[config.mk]
export PLATFORM = asap7
export DESIGN_NAME = mig_req_arb
export DESIGN_NICKNAME = d
export VERILOG_FILES = /design/src/rtl/mig_arb_pkg.sv /design/src/rtl/mig_rdtag_fifo.sv /design/src/rtl/mig_req_arb.sv
export SDC_FILE = /design/constraint.sdc
export NUM_CORES = 1
export LEC_CHECK = 0
export BUFFER_PORTS_ARGS = -buffer_cell BUFx4_ASAP7_75t_R
export CAP_MARGIN = 40
export CORE_AREA = 3 3 27.4 27.6
export CORNER = TC
export CTS_BUF_LIST = BUFx4_ASAP7_75t_R BUFx8_ASAP7_75t_R
export DETAILED_ROUTE_END_ITERATION = 12
export DIE_AREA = 0 0 30.4 30.6
export HOLD_SLACK_MARGIN = 8.0
export SYNTH_ARGS = -nofsm -noshare
export SYNTH_HDL_FRONTEND = slang
export SYNTH_SLANG_ARGS = --single-unit
[constraint.sdc]
# times in ps, capacitances in fF
create_clock -name mclk -period 395 [get_ports mclk]
set_input_delay 59.25 -clock mclk [delete_from_list [all_inputs] [get_ports mclk]]
set_output_delay 59.25 -clock mclk [all_outputs]
set_load 5 [all_outputs]
[src/rtl/mig_arb_pkg.sv]
// Shared constants for the MIG request arbiter.
// Command encodings follow the MIG app_cmd LSB.
package mig_arb_pkg;

    localparam logic CMD_WRITE = 1'b0;
    localparam logic CMD_READ  = 1'b1;

    localparam logic MST_CPU = 1'b0;
    localparam logic MST_DMA = 1'b1;

endpackage

[src/rtl/mig_rdtag_fifo.sv]
// In-order FIFO of 1-bit master tags for reads
// that are issued but not yet returned.
module mig_rdtag_fifo #(
    parameter int DEPTH = 8
) (
    input  logic clk_i,
    input  logic rst_i,
    input  logic push_i,
    input  logic din_i,
    input  logic pop_i,
    output logic full_o,
    output logic empty_o,
    output logic head_o
);

    localparam int AW = $clog2(DEPTH);

    logic [DEPTH-1:0] mem_q;
    logic [AW-1:0]    wptr_q, wptr_d;
    logic [AW-1:0]    rptr_q, rptr_d;
    logic [AW:0]      cnt_q, cnt_d;

    // Pointer and occupancy next-state; pointers wrap modulo DEPTH.
    always_comb begin
        wptr_d = wptr_q;
        rptr_d = rptr_q;
        cnt_d  = cnt_q;
        if (push_i) wptr_d = wptr_q + 1'b1;
        if (pop_i)  rptr_d = rptr_q + 1'b1;
        case ({push_i, pop_i})
            2'b10:   cnt_d = cnt_q + 1'b1;
            2'b01:   cnt_d = cnt_q - 1'b1;
            default: cnt_d = cnt_q;
        endcase
    end

    // Pointer and count registers.
    always_ff @(posedge clk_i) begin
        if (rst_i) begin
            wptr_q <= '0;
            rptr_q <= '0;
            cnt_q  <= '0;
        end else begin
            wptr_q <= wptr_d;
            rptr_q <= rptr_d;
            cnt_q  <= cnt_d;
        end
    end

    // Tag storage; contents are don't-care while empty.
    always_ff @(posedge clk_i) begin
        if (push_i) mem_q[wptr_q] <= din_i;
    end

    assign full_o  = (cnt_q == (AW+1)'(DEPTH));
    assign empty_o = (cnt_q == '0);
    assign head_o  = mem_q[rptr_q];

endmodule

[src/rtl/mig_req_arb.sv]
// Two-master round-robin arbiter for the MIG request path,
// with in-order read-data steering back to the issuing master.
module mig_req_arb
    import mig_arb_pkg::*;
#(
    parameter int RDTAG_DEPTH = 8,
    parameter int ADDR_W      = 32,
    parameter int DATA_W      = 128
) (
    input  logic              mclk,
    input  logic              mrst,
    input  logic              r0_req,
    input  logic              r0_rd_bwt,
    input  logic [ADDR_W-1:0] r0_addr,
    input  logic [DATA_W-1:0] r0_wdata,
    output logic              r0_ack,
    output logic              r0_rvalid,
    output logic [DATA_W-1:0] r0_rdata,
    input  logic              r1_req,
    input  logic              r1_rd_bwt,
    input  logic [ADDR_W-1:0] r1_addr,
    input  logic [DATA_W-1:0] r1_wdata,
    output logic              r1_ack,
    output logic              r1_rvalid,
    output logic [DATA_W-1:0] r1_rdata,
    output logic              req_qwen,
    output logic [ADDR_W-1:0] req_qwaddr,
    output logic              req_qwrd_bwt,
    input  logic              req_wqfull,
    output logic              wdq_wen,
    output logic [DATA_W-1:0] wdq_wdata,
    input  logic              wdq_wqfull,
    output logic              rdq_rnext,
    input  logic              rdq_rqempty,
    input  logic [DATA_W-1:0] rdq_rdata,
    output logic              rd_orphan
);

    logic              elig0, elig1;
    logic              gnt_v, gnt_id;
    logic              rr_q, rr_d;
    logic              sel_rd;
    logic [ADDR_W-1:0] sel_addr;
    logic [DATA_W-1:0] sel_wdata;
    logic              tag_full, tag_empty, tag_head;
    logic              tag_push, tag_pop;
    logic [1:0]        rv_q, rv_d;
    logic [DATA_W-1:0] rdata_q, rdata_d;
    logic              orphan_q, orphan_d;

    // A master is eligible only if every queue it will push can take it.
    always_comb begin
        elig0 = ~mrst & r0_req & ~req_wqfull &
                ((r0_rd_bwt == CMD_READ) ? ~tag_full : ~wdq_wqfull);
        elig1 = ~mrst & r1_req & ~req_wqfull &
                ((r1_rd_bwt == CMD_READ) ? ~tag_full : ~wdq_wqfull);
    end

    // Round-robin pick; the pointer always lands on the loser.
    always_comb begin
        gnt_v  = elig0 | elig1;
        gnt_id = MST_CPU;
        if (elig0 & elig1) gnt_id = rr_q;
        else if (elig1)    gnt_id = MST_DMA;
        rr_d = gnt_v ? ~gnt_id : rr_q;
    end

    // Route the winner's command into the request and write-data queues.
    always_comb begin
        sel_rd    = (gnt_id == MST_DMA) ? r1_rd_bwt : r0_rd_bwt;
        sel_addr  = (gnt_id == MST_DMA) ? r1_addr   : r0_addr;
        sel_wdata = (gnt_id == MST_DMA) ? r1_wdata  : r0_wdata;
        r0_ack       = gnt_v & (gnt_id == MST_CPU);
        r1_ack       = gnt_v & (gnt_id == MST_DMA);
        req_qwen     = gnt_v;
        req_qwaddr   = gnt_v ? sel_addr : '0;
        req_qwrd_bwt = gnt_v & sel_rd;
        wdq_wen      = gnt_v & (sel_rd == CMD_WRITE);
        wdq_wdata    = wdq_wen ? sel_wdata : '0;
        tag_push     = gnt_v & (sel_rd == CMD_READ);
    end

    // Pop a beat only when a tag says who owns it; else flag an orphan.
    always_comb begin
        tag_pop  = ~mrst & ~rdq_rqempty & ~tag_empty;
        rv_d     = '0;
        rdata_d  = rdata_q;
        if (tag_pop) begin
            rv_d[tag_head] = 1'b1;
            rdata_d        = rdq_rdata;
        end
        orphan_d = orphan_q | (~rdq_rqempty & tag_empty);
    end

    // Priority pointer, read-return stage and sticky orphan flag.
    always_ff @(posedge mclk) begin
        if (mrst) begin
            rr_q     <= MST_CPU;
            rv_q     <= '0;
            rdata_q  <= '0;
            orphan_q <= 1'b0;
        end else begin
            rr_q     <= rr_d;
            rv_q     <= rv_d;
            rdata_q  <= rdata_d;
            orphan_q <= orphan_d;
        end
    end

    mig_rdtag_fifo #(
        .DEPTH (RDTAG_DEPTH)
    ) u_tags (
        .clk_i   (mclk),
        .rst_i   (mrst),
        .push_i  (tag_push),
        .din_i   (gnt_id),
        .pop_i   (tag_pop),
        .full_o  (tag_full),
        .empty_o (tag_empty),
        .head_o  (tag_head)
    );

    assign rdq_rnext = tag_pop;
    assign r0_rvalid = rv_q[0];
    assign r1_rvalid = rv_q[1];
    assign r0_rdata  = rdata_q;
    assign r1_rdata  = rdata_q;
    assign rd_orphan = orphan_q;

endmodule

==> results of run 1 <==
==> power by group through the flow <==
stage / logic (mW) / registers [mW] / clock network (mW)
after floorplan: 0.777 / 0.659 / 0
after global placement: 1.24 / 0.661 / 0
after detailed placement: 1.24 / 0.661 / 0
after CTS: 1.26 / 0.645 / 0.374
after global routing: 1.30 / 0.647 / 0.388
final: 1.26 / 0.644 / 0.367
==> cells in the final DEF, fill, tap and decap left out, drive strengths merged, types with 2 or more instances in the layout <==
cell / instances
AND2: 9
AND3: 8
AND4: 5
AND5: 4
AO21: 136
AO22: 32
AO221: 2
AO32: 128
AOI21: 4
BUF: 966
DFFHQN: 150
INV: 167
NAND2: 10
NOR2: 6
OA21: 134
OA211: 12
OAI21: 5
OR3: 14
OR4: 4
XNOR2: 2
==> state kept, by name, indices dropped and copies added (netlist names) <==
| signal | flops |
|---|---|
| u_tags.mem_q | 8 |
| u_tags.rptr_q | 3 |
| rr_q | 1 |
| rv_q | 2 |
| rd_orphan | 1 |
| r0_rdata | 128 |
| u_tags.wptr_q | 3 |
| u_tags.cnt_q | 4 |
==> worst max-delay path by stage <==
stage | end | depth (start not counted)
after detailed placement | wdq_wdata[45] | 9
after CTS | wdq_wdata[20] | 8
after floorplan | req_qwaddr[22] | 8
after global placement | req_qwaddr[3] | 9
final | wdq_wdata[25] | 8
after global routing | wdq_wdata[122] | 8
==> what timing repair did <==
action / 4_1_cts / 5_1_grt
endpoints found under the hold margin: 0 / 12
setup buffers: 7 / 4
resized for setup: 111 / 85
hold buffers: 0 / 12
setup endpoints to repair: 163 / 162
cloned: 7 / 0
pin swaps: 0 / 16
==> layer usage <==
layer	wire [um]	part of all wire (%)	up-vias
M7	0	0	-
M1	-	-	5086
M2	2310	27	7246
M5	1330	15	24
M3	3010	35	1518
M4	1960	23	596
M6	34	0.39	6
==> area by class of cell <==
type                       instances  area (um^2)  share of cell area [%]
sequential                       150         43.7                    20.1
clock inverter                    10         1.08                   0.496
clock buffer                      22         3.63                    1.67
timing repair inverter             1        0.117                  0.0536
multi-input combinational        522         55.5                    25.5
timing repair buffer             944          101                    46.5
inverter                         157         7.07                    3.25
tap                              180         5.25                    2.41
==> logic make-up after synthesis <==
logic type | Yosys count | share of synthesized area [%]
fa+ha+maj | 1 | 0.166
xor+xnor | 3 | 0.391
buf+inv | 385 | 19.7
flops | 150 | 35.6
compound gates | 456 | 39.5
simple gates | 60 | 4.73
==> metrics by stage <==
step / setup slack (ps) / TNS (ps) / hold slack [ps] / instance area (um^2) / total power, mW
after CTS: -25.5 / -2876 / 14.8 / 214 / 2.28
after detailed placement: 4.41 / 0 / 53.5 / 205 / 1.90
after global placement: 7.39 / 0 / 54.8 / 205 / 1.90
after floorplan: 35.5 / 0 / 50.9 / 123 / 1.44
after global routing: -38.1 / -4876 / 8.09 / 218 / 2.34
final: -26.1 / -2786 / 12.7 / 218 / 2.27
==> out/qor.json, run 1 <==
{
  "crit_path_max_incr_delay_ps": 57,
  "syn-instance-count": 1055,
  "drt-total-wl_um": 8640,
  "crit-reg2reg-capture": "r0_rdata[82]$_SDFFE_PP0P_",
  "yosys_warnings": 1,
  "cp_buf_inv_count": 3,
  "clockBufferDepth": 2,
  "synth_top_cells_by_area": "DFFHQNx1_ASAP7_75t_R 36%, BUFx2_ASAP7_75t_R 13%, AO32x1_ASAP7_75t_R 12%, OA21x2_ASAP7_75t_R 11%, AO21x1_ASAP7_75t_R 9.5%",
  "post_synth_num_cell_types": 40,
  "clk-insertion-delay-late_ps": 71,
  "io-pin-count": 882,
  "max_slew_margin_pct": 17.5,
  "drive_above_1_share_pct": 65.4,
  "drt.antenna.violating_nets": 0,
  "start_kind": "register",
  "cell_internal_pwr_mw": 1.39,
  "crit_path_top_delay_cell": "DFFHQNx1_ASAP7_75t_R",
  "layout.core_utilization_pct": 36.8,
  "fp.dieW_um": 30.4,
  "synth-seq-cells": 150,
  "clkTransAtPathRegs_ps": 19,
  "net_count_of_the_finished_layout": 2251,
  "gr-max-usage-layer": "M2",
  "design.core.area_um2": 592,
  "synth_top_area_share_pct": 35.6,
  "violations": "negative setup slack",
  "full_die_area_um2": 930,
  "finalCriticalPeriod_ps": 421,
  "timing.hold.worst_endpoint": "r0_rdata[77]$_SDFFE_PP0P_",
  "crit_start": "u_tags.cnt_q[1]$_SDFFE_PP0P_",
  "first_global_vias": 13300,
  "row_count": 90,
  "grtUsagem4_pct": 12.5,
  "syn2layout_area_growth_pct": 77.0,
  "initialDrtViolationCount": 360,
  "net_switching_power_figure_uw": 875,
  "timing.critical_path.required_ps": 336,
  "globalRoute.totalOverflow": 0,
  "cp_cell_sequence": "AND3x4, NAND2x2, OA21x2, AO21x2, INVx6, BUFx10, AO32x1, BUFx4",
  "leakagePower_nw": 265,
  "starting_density_of_the_core_pct": 20.8,
  "detail_route.first_pass.iterations": 4,
  "globalRoutem2Util_pct": 16.1,
  "finalClockSkew_ps": 7.86,
  "power.share.combinational_pct": 55.4,
  "number_of_antenna_cells_inserted": 0,
  "final.period_utilization_pct": 107,
  "synth_top_cell_by_area": "DFFHQNx1_ASAP7_75t_R",
  "layout.filler_cells": 2723,
  "tritoncts": "built",
  "worst-setup-path-type": "register to primary output",
  "maxSlewViolCount": 0,
  "irDropWorstVdd_uv": 3370,
  "pwr_density_cell_mw_per_mm2": 10400,
  "cts_inserted_buffers": 17,
  "cts-root-buf": "BUFx8_ASAP7_75t_R",
  "synth.avg_cell_area_um2": 0.117,
  "regToRegStartpoint": "u_tags.cnt_q[1]$_SDFFE_PP0P_",
  "hold_depth": 2,
  "ys_async_sr_fraction_pct": 0,
  "track_usage_pct": 10.6,
  "die_height_um": 30.6,
  "timing.critical_path.arrival_ps": 362,
  "worst-path-max-fanout": 39,
  "io_buffer_count": 881,
  "wire_length_of_the_first_global_routing_pass_um": 11200,
  "finalSetupViolCount": 161,
  "worst-r2r-cell-count": 7,
  "clock_power_share_pct": 16.2,
  "synthTopCellsByCount": "215 x BUFx2_ASAP7_75t_R, 154 x INVx1_ASAP7_75t_R, 150 x DFFHQNx1_ASAP7_75t_R",
  "placed_cells": 1923,
  "switching_share_of_power_pct": 38.6,
  "h_tree_depth_reported_by_cts": 4,
  "instances_no_fill": 1986,
  "post_drt_wl_per_cell_um": 4.35,
  "synth_top_flop_cell": "DFFHQNx1_ASAP7_75t_R",
  "synth_nets": 1513,
  "grt_setup_unrepaired": "yes",
  "critical-path-top-delay-family": "compound AO/OA/AOI/OAI gates",
  "route.vias.total": 14500,
  "max_slew.worst_pin.slew_ps": 264,
  "holdCritStartpoint": "rdq_rdata[77]",
  "hold_path.class": "primary input to register",
  "worst_slack_ps": -26.1,
  "run_status": "complete, but fails checks",
  "detail_route.drc_violations": 0,
  "fmax_ghz": 2.37,
  "seq_area_frac_synth_pct": 35.6,
  "seq_power_share_pct": 28.4,
  "cts_num_sinks": 150,
  "post_drt_via_cell_ratio": 7.29,
  "maximum_number_of_pins_on_one_net_before_global_route_repair": 135,
  "synth_area_um2": 123,
  "post-dp-hpwl_um": 7520,
  "critical_path.endpoint_type": "primary output",
  "global_route.usage.m3_pct": 16.0,
  "cap_viol_max_count": 0,
  "gp_congestion": 0.639,
  "regToRegSetupSlack_ps": 6,
  "yosys.cell_count.top_type": "BUFx2_ASAP7_75t_R",
  "final_hold_viol_count": 0
}
No activity file was read; power rests on OpenSTA's default activity.
==> inputs of run 2 (changes only) <==
- GPL_TIMING_DRIVEN: unset -> 0
- TNS_END_PERCENT: unset -> 30
==> out/qor.json, run 2 (synthesis results as in run 1) <==
{
  "seq_power_share_pct": 27.4,
  "wire_length_of_the_first_global_routing_pass_um": 11600,
  "post_drt_wl_per_cell_um": 4.16,
  "start_kind": "register",
  "track_usage_pct": 11.0,
  "leakagePower_nw": 268,
  "irDropWorstVdd_uv": 3490,
  "regToRegStartpoint": "u_tags.cnt_q[2]$_SDFFE_PP0P_",
  "most-common-layout-cells": "872 x BUFx4_ASAP7_75t_R, 197 x BUFx2_ASAP7_75t_R, 154 x INVx1_ASAP7_75t_R",
  "max_slew_margin_pct": 82.2,
  "route.vias.total": 15400,
  "cts-root-buf": "BUFx8_ASAP7_75t_R",
  "cts_num_sinks": 150,
  "maxSlewViolCount": 0,
  "power.share.combinational_pct": 57.4,
  "starting_density_of_the_core_pct": 20.8,
  "clkTransAtPathRegs_ps": 17,
  "net_count_of_the_finished_layout": 2422,
  "detail_route.first_pass.iterations": 5,
  "first_global_vias": 14100,
  "largest_reg_flops": 128,
  "cell_internal_pwr_mw": 1.45,
  "io_buffer_count": 880,
  "worst_slack_ps": -35.1,
  "h_tree_depth_reported_by_cts": 4,
  "holdCritStartpoint": "rdq_rdata[13]",
  "maximum_number_of_pins_on_one_net_before_global_route_repair": 20,
  "instances_no_fill": 2156,
  "finalClockSkew_ps": 6.45,
  "switching_share_of_power_pct": 38.3,
  "cap_viol_max_count": 0,
  "finalCriticalPeriod_ps": 430,
  "violations": "negative setup slack",
  "finalSetupViolCount": 161,
  "full_die_area_um2": 930,
  "syn2layout_area_growth_pct": 83.4,
  "timing.critical_path.arrival_ps": 371,
  "crit_start": "u_tags.cnt_q[2]$_SDFFE_PP0P_",
  "final_hold_viol_count": 0,
  "grt_setup_unrepaired": "yes",
  "hold_path.class": "primary input to register",
  "row_count": 90,
  "worst-path-max-fanout": 10,
  "drt.antenna.violating_nets": 0,
  "drt-total-wl_um": 8970,
  "design.core.area_um2": 592,
  "drive_above_1_share_pct": 68.3,
  "post_drt_via_cell_ratio": 7.14,
  "io-pin-count": 882,
  "initialDrtViolationCount": 296,
  "clock_power_share_pct": 15.2,
  "final.period_utilization_pct": 109,
  "clk-insertion-delay-late_ps": 68,
  "post-dp-hpwl_um": 8050,
  "tritoncts": "built",
  "gp_congestion": 0.635,
  "run_status": "complete, but fails checks",
  "placed_cells": 2115,
  "timing.critical_path.required_ps": 336,
  "max_slew.worst_pin.slew_ps": 57.0,
  "cts_inserted_buffers": 17,
  "net_switching_power_figure_uw": 902,
  "die_height_um": 30.6,
  "detail_route.drc_violations": 0,
  "critical_path.endpoint_type": "primary output",
  "pwr_density_cell_mw_per_mm2": 10400,
  "layout_commonest_cell": "BUFx4_ASAP7_75t_R",
  "fp.dieW_um": 30.4,
  "worst-setup-path-type": "register to primary output",
  "number_of_antenna_cells_inserted": 0,
  "dp_worst_setup_slack_ps": -48.3,
  "globalRoute.totalOverflow": 0,
  "clockBufferDepth": 2,
  "fmax_ghz": 2.32
}
-- run 2: cell count changes in the layout (fill, tap and decap cells not counted), moves of 3 or more --
cell	previous run	this run
BUFx4_ASAP7_75t_R	806	872
BUFx3_ASAP7_75t_R	27	13
BUFx6f_ASAP7_75t_R	88	18
INVx3_ASAP7_75t_R	6	3
BUFx10_ASAP7_75t_R	4	0
BUFx4f_ASAP7_75t_R	3	15
BUFx2_ASAP7_75t_R	12	197
-- run 2: power groups by stage --
stage          Sequential (mW)  Clock (mW)  Combinational (mW)
2_1_floorplan            0.659           0               0.777
4_1_cts                  0.644       0.364                1.36
5_1_grt                  0.647       0.377                1.40
6_report                 0.644       0.358                1.35
3_5_place_dp             0.662           0                1.35
3_3_place_gp             0.662           0                1.34
-- run 2: cell type report --
type                       count  area (um^2)
fill                        2869          366
timing repair buffer         891         91.4
multi-input combinational    520         55.2
sequential                   150         43.7
buffer                       227         18.6
inverter                     157         7.03
tap                          180         5.25
clock buffer                  20         3.35
clock inverter                11        0.948
-- run 2: worst paths after layout --
check / to / slack (ps) / depth (start not counted)
worst max-delay path: wdq_wdata[65] / -35 / 8
worst max register to register: u_tags.cnt_q[2]$_SDFFE_PP0P_ / 29 / 13
worst min register to register: u_tags.mem_q[1]$_DFFE_PP_ / 53 / 1
worst min-delay path: r0_rdata[13]$_SDFFE_PP0P_ / 22 / 2
-- run 2: critical path, cell delays in order, from the launching register on --
cell,delay [ps]
DFFHQNx1_ASAP7_75t_R,57
AND3x4_ASAP7_75t_R,36
NAND2x2_ASAP7_75t_R,15
OAI21x1_ASAP7_75t_R,14
OA211x2_ASAP7_75t_R,36
BUFx4f_ASAP7_75t_R,28
BUFx2_ASAP7_75t_R,37
AO32x1_ASAP7_75t_R,37
BUFx4_ASAP7_75t_R,33
-- run 2: what timing repair did --
action,CTS,global route
resized for setup,68,15
cloned,2,0
pin swaps,9,2
endpoints found under the hold margin,2,0
setup buffers,7,1
hold buffers,1,0
setup endpoints to repair,164,164
-- run 2: metal layers --
| metal | vias up | global-route usage, % | wire length, um | share of wire (%) |
|---|---|---|---|---|
| M7 | - | 0 | 1 | 0.011 |
| M5 | 24 | 10.6 | 1500 | 17 |
| M3 | 1657 | 15.8 | 2940 | 33 |
| M6 | 16 | 0.774 | 65 | 0.72 |
| M1 | 5425 | - | - | - |
| M4 | 598 | 11.6 | 1910 | 21 |
| M2 | 7667 | 17.8 | 2550 | 28 |
-- run 2: through the flow --
step	hold WS [ps]	instance area [um^2]	power (mW)	util (%)	setup TNS (ps)
after floorplan	50.9	123	1.44	-	0
after global placement	53.0	218	2.01	36.8	-1263
after detailed placement	53.2	218	2.01	36.8	-1552
after CTS	17.8	225	2.37	38.0	-4493
after global routing	15.3	226	2.43	38.1	-6705
final	21.9	226	2.35	38.1	-4190
==> inputs of run 3 (changes only) <==
==> constraint.sdc (replaced) <==
# times in ps, capacitances in fF
create_clock -name mclk -period 395 [get_ports mclk]
set_input_delay 59.25 -clock mclk [delete_from_list [all_inputs] [get_ports mclk]]
set_output_delay 59.25 -clock mclk [all_outputs]
set_load 0.5 [all_outputs]
==> out/qor.json, run 3 (synthesis results as in run 1) <==
{
  "run_status": "complete, but fails checks",
  "violations": "negative setup slack",
  "io_buffer_count": 880,
  "worst-r2r-cell-count": 12,
  "cts_num_sinks": 150,
  "clockBufferDepth": 2,
  "report.power.total_mw": 2.00,
  "worst_slack_ps": -30.2,
  "design.core.area_um2": 592,
  "track_usage_pct": 11.0,
  "worst-path-max-fanout": 10,
  "m4_wirelength_um": 1890,
  "worst-setup-path-type": "register to primary output",
  "starting_density_of_the_core_pct": 20.8,
  "number_of_antenna_cells_inserted": 0,
  "globalRoute.totalOverflow": 0,
  "drt.antenna.violating_nets": 0,
  "clk-insertion-delay-late_ps": 68,
  "cap_viol_max_count": 0,
  "finalClockSkew_ps": 6.69,
  "cp_buf_inv_count": 4,
  "route.vias.total": 15400,
  "cp_num_cells": 9,
  "clkTransAtPathRegs_ps": 17,
  "timing.critical_path.required_ps": 336,
  "max_slew.worst_pin.slew_ps": 56.7,
  "grt_setup_unrepaired": "yes",
  "wire_length_of_the_first_global_routing_pass_um": 11600,
  "drive_above_1_share_pct": 68.3,
  "wl_m3_um": 2950,
  "critical-path-top-delay-family": "buffers and inverters",
  "fmax_ghz": 2.35,
  "timing.critical_path.arrival_ps": 366,
  "layout.filler_cells": 2872,
  "post_drt_via_cell_ratio": 7.12,
  "net_count_of_the_finished_layout": 2422,
  "io-pin-count": 882,
  "initialDrtViolationCount": 307,
  "h_tree_depth_reported_by_cts": 4,
  "detail_route.first_pass.iterations": 4,
  "crit_path_top_delay_cell": "DFFHQNx1_ASAP7_75t_R",
  "finalCriticalPeriod_ps": 425,
  "largest_reg_flops": 128,
  "dp_worst_setup_slack_ps": -41.8,
  "crit_path_max_incr_delay_ps": 57,
  "fp.dieW_um": 30.4,
  "layout_commonest_cell": "BUFx4_ASAP7_75t_R",
  "start_kind": "register",
  "hold_depth": 2,
  "cts_inserted_buffers": 17,
  "cp_cell_sequence": "AND3x4, NAND2x2, OA21x2, AO21x2, INVx3, BUFx6f, BUFx3, AO32x1, BUFx4",
  "tritoncts": "built",
  "post-dp-hpwl_um": 8050,
  "post_drt_wl_per_cell_um": 4.17,
  "detail_route.drc_violations": 0,
  "die_height_um": 30.6,
  "gp_congestion": 0.635,
  "most-common-layout-cells": "872 x BUFx4_ASAP7_75t_R, 193 x BUFx2_ASAP7_75t_R, 154 x INVx1_ASAP7_75t_R",
  "final.period_utilization_pct": 108,
  "max_slew_margin_pct": 82.3,
  "hold_path.class": "primary input to register",
  "leakagePower_nw": 268,
  "critical_path.endpoint_type": "primary output",
  "final_hold_viol_count": 0,
  "finalSetupViolCount": 162,
  "cts-root-buf": "BUFx8_ASAP7_75t_R",
  "irDropWorstVdd_uv": 2630,
  "wl_m2_um": 2580,
  "maxSlewViolCount": 0,
  "full_die_area_um2": 930,
  "pwr_density_cell_mw_per_mm2": 8880,
  "regToRegSetupSlack_ps": 41,
  "first_global_vias": 14100,
  "drt-total-wl_um": 8990,
  "row_count": 90,
  "maximum_number_of_pins_on_one_net_before_global_route_repair": 20,
  "syn2layout_area_growth_pct": 83.3
}
-- run 3: final timing paths --
| check | from | to |
|---|---|---|
| setup / recovery | u_tags.cnt_q[0]$_SDFFE_PP0P_ | wdq_wdata[54] |
| hold / removal | rdq_rdata[55] | r0_rdata[55]$_SDFFE_PP0P_ |
| hold reg to reg | u_tags.mem_q[1]$_DFFE_PP_ | u_tags.mem_q[1]$_DFFE_PP_ |
| setup reg to reg | u_tags.cnt_q[0]$_SDFFE_PP0P_ | u_tags.cnt_q[2]$_SDFFE_PP0P_ |
-- run 3: worst reg2reg max path: stages, from the launching register on --
cell and delay [ps]:
DFFHQNx1_ASAP7_75t_R 59, BUFx3_ASAP7_75t_R 27, AND4x1_ASAP7_75t_R 34, OR3x1_ASAP7_75t_R 22, BUFx6f_ASAP7_75t_R 23, INVx5_ASAP7_75t_R 15
AND3x1_ASAP7_75t_R 22, BUFx6f_ASAP7_75t_R 20, FAx1_ASAP7_75t_R 27, INVx1_ASAP7_75t_R 12, OA211x2_ASAP7_75t_R 38, OR3x1_ASAP7_75t_R 32
AOI21x1_ASAP7_75t_R 12
-- run 3: cell type report --
| class | instances | area (um^2) | share of cell area [%] |
|---|---|---|---|
| repair buffers | 891 | 91.2 | 40.5 |
| clock inverters | 11 | 0.948 | 0.421 |
| well taps | 180 | 5.25 | 2.33 |
| multi-input cells | 520 | 55.2 | 24.5 |
| inverters | 157 | 7.00 | 3.11 |
| plain buffers | 227 | 18.6 | 8.26 |
| flip-flops and latches | 150 | 43.7 | 19.4 |
| clock buffers | 20 | 3.35 | 1.49 |
-- run 3: power breakdown --
part           switching [mW]  internal, mW  leakage, nW
Sequential             0.0273         0.616         33.7
Combinational           0.352         0.647          228
Clock                   0.182         0.176         5.64
-- run 3: metrics by stage --
| stage | std cells | hold slack, ps | TNS [ps] | instance area, um^2 | util [%] |
|---|---|---|---|---|---|
| finish | 2156 | 21.6 | -3812 | 225 | 38.1 |
| global route | 2156 | 15.3 | -6241 | 225 | 38.1 |
| CTS | 2156 | 17.8 | -3746 | 225 | 38.0 |
| detailed placement | 2115 | 53.2 | -670 | 218 | 36.8 |
| global placement | 2115 | 53.0 | -473 | 218 | 36.8 |
| floorplan | 1055 | 50.9 | 0 | 123 | - |
-- run 3: repair_timing --
item	in CTS	in global routing
gates cloned	2	0
pin swaps	12	0
hold buffers	1	0
setup buffers	8	0
endpoints found under the hold margin	2	0
gates resized for setup	70	6
setup endpoints to repair	164	164
-- run 3: per-layer routing --
layer  track usage (%)  vias to the layer above  share of wire (%)
M1                   -                     5425                  -
M2                17.8                     7681                 29
M3                15.8                     1611                 33
M4                11.7                      600                 21
M5                10.6                       24                 17
M6               0.774                       16               0.72
M7                   0                        -              0.011
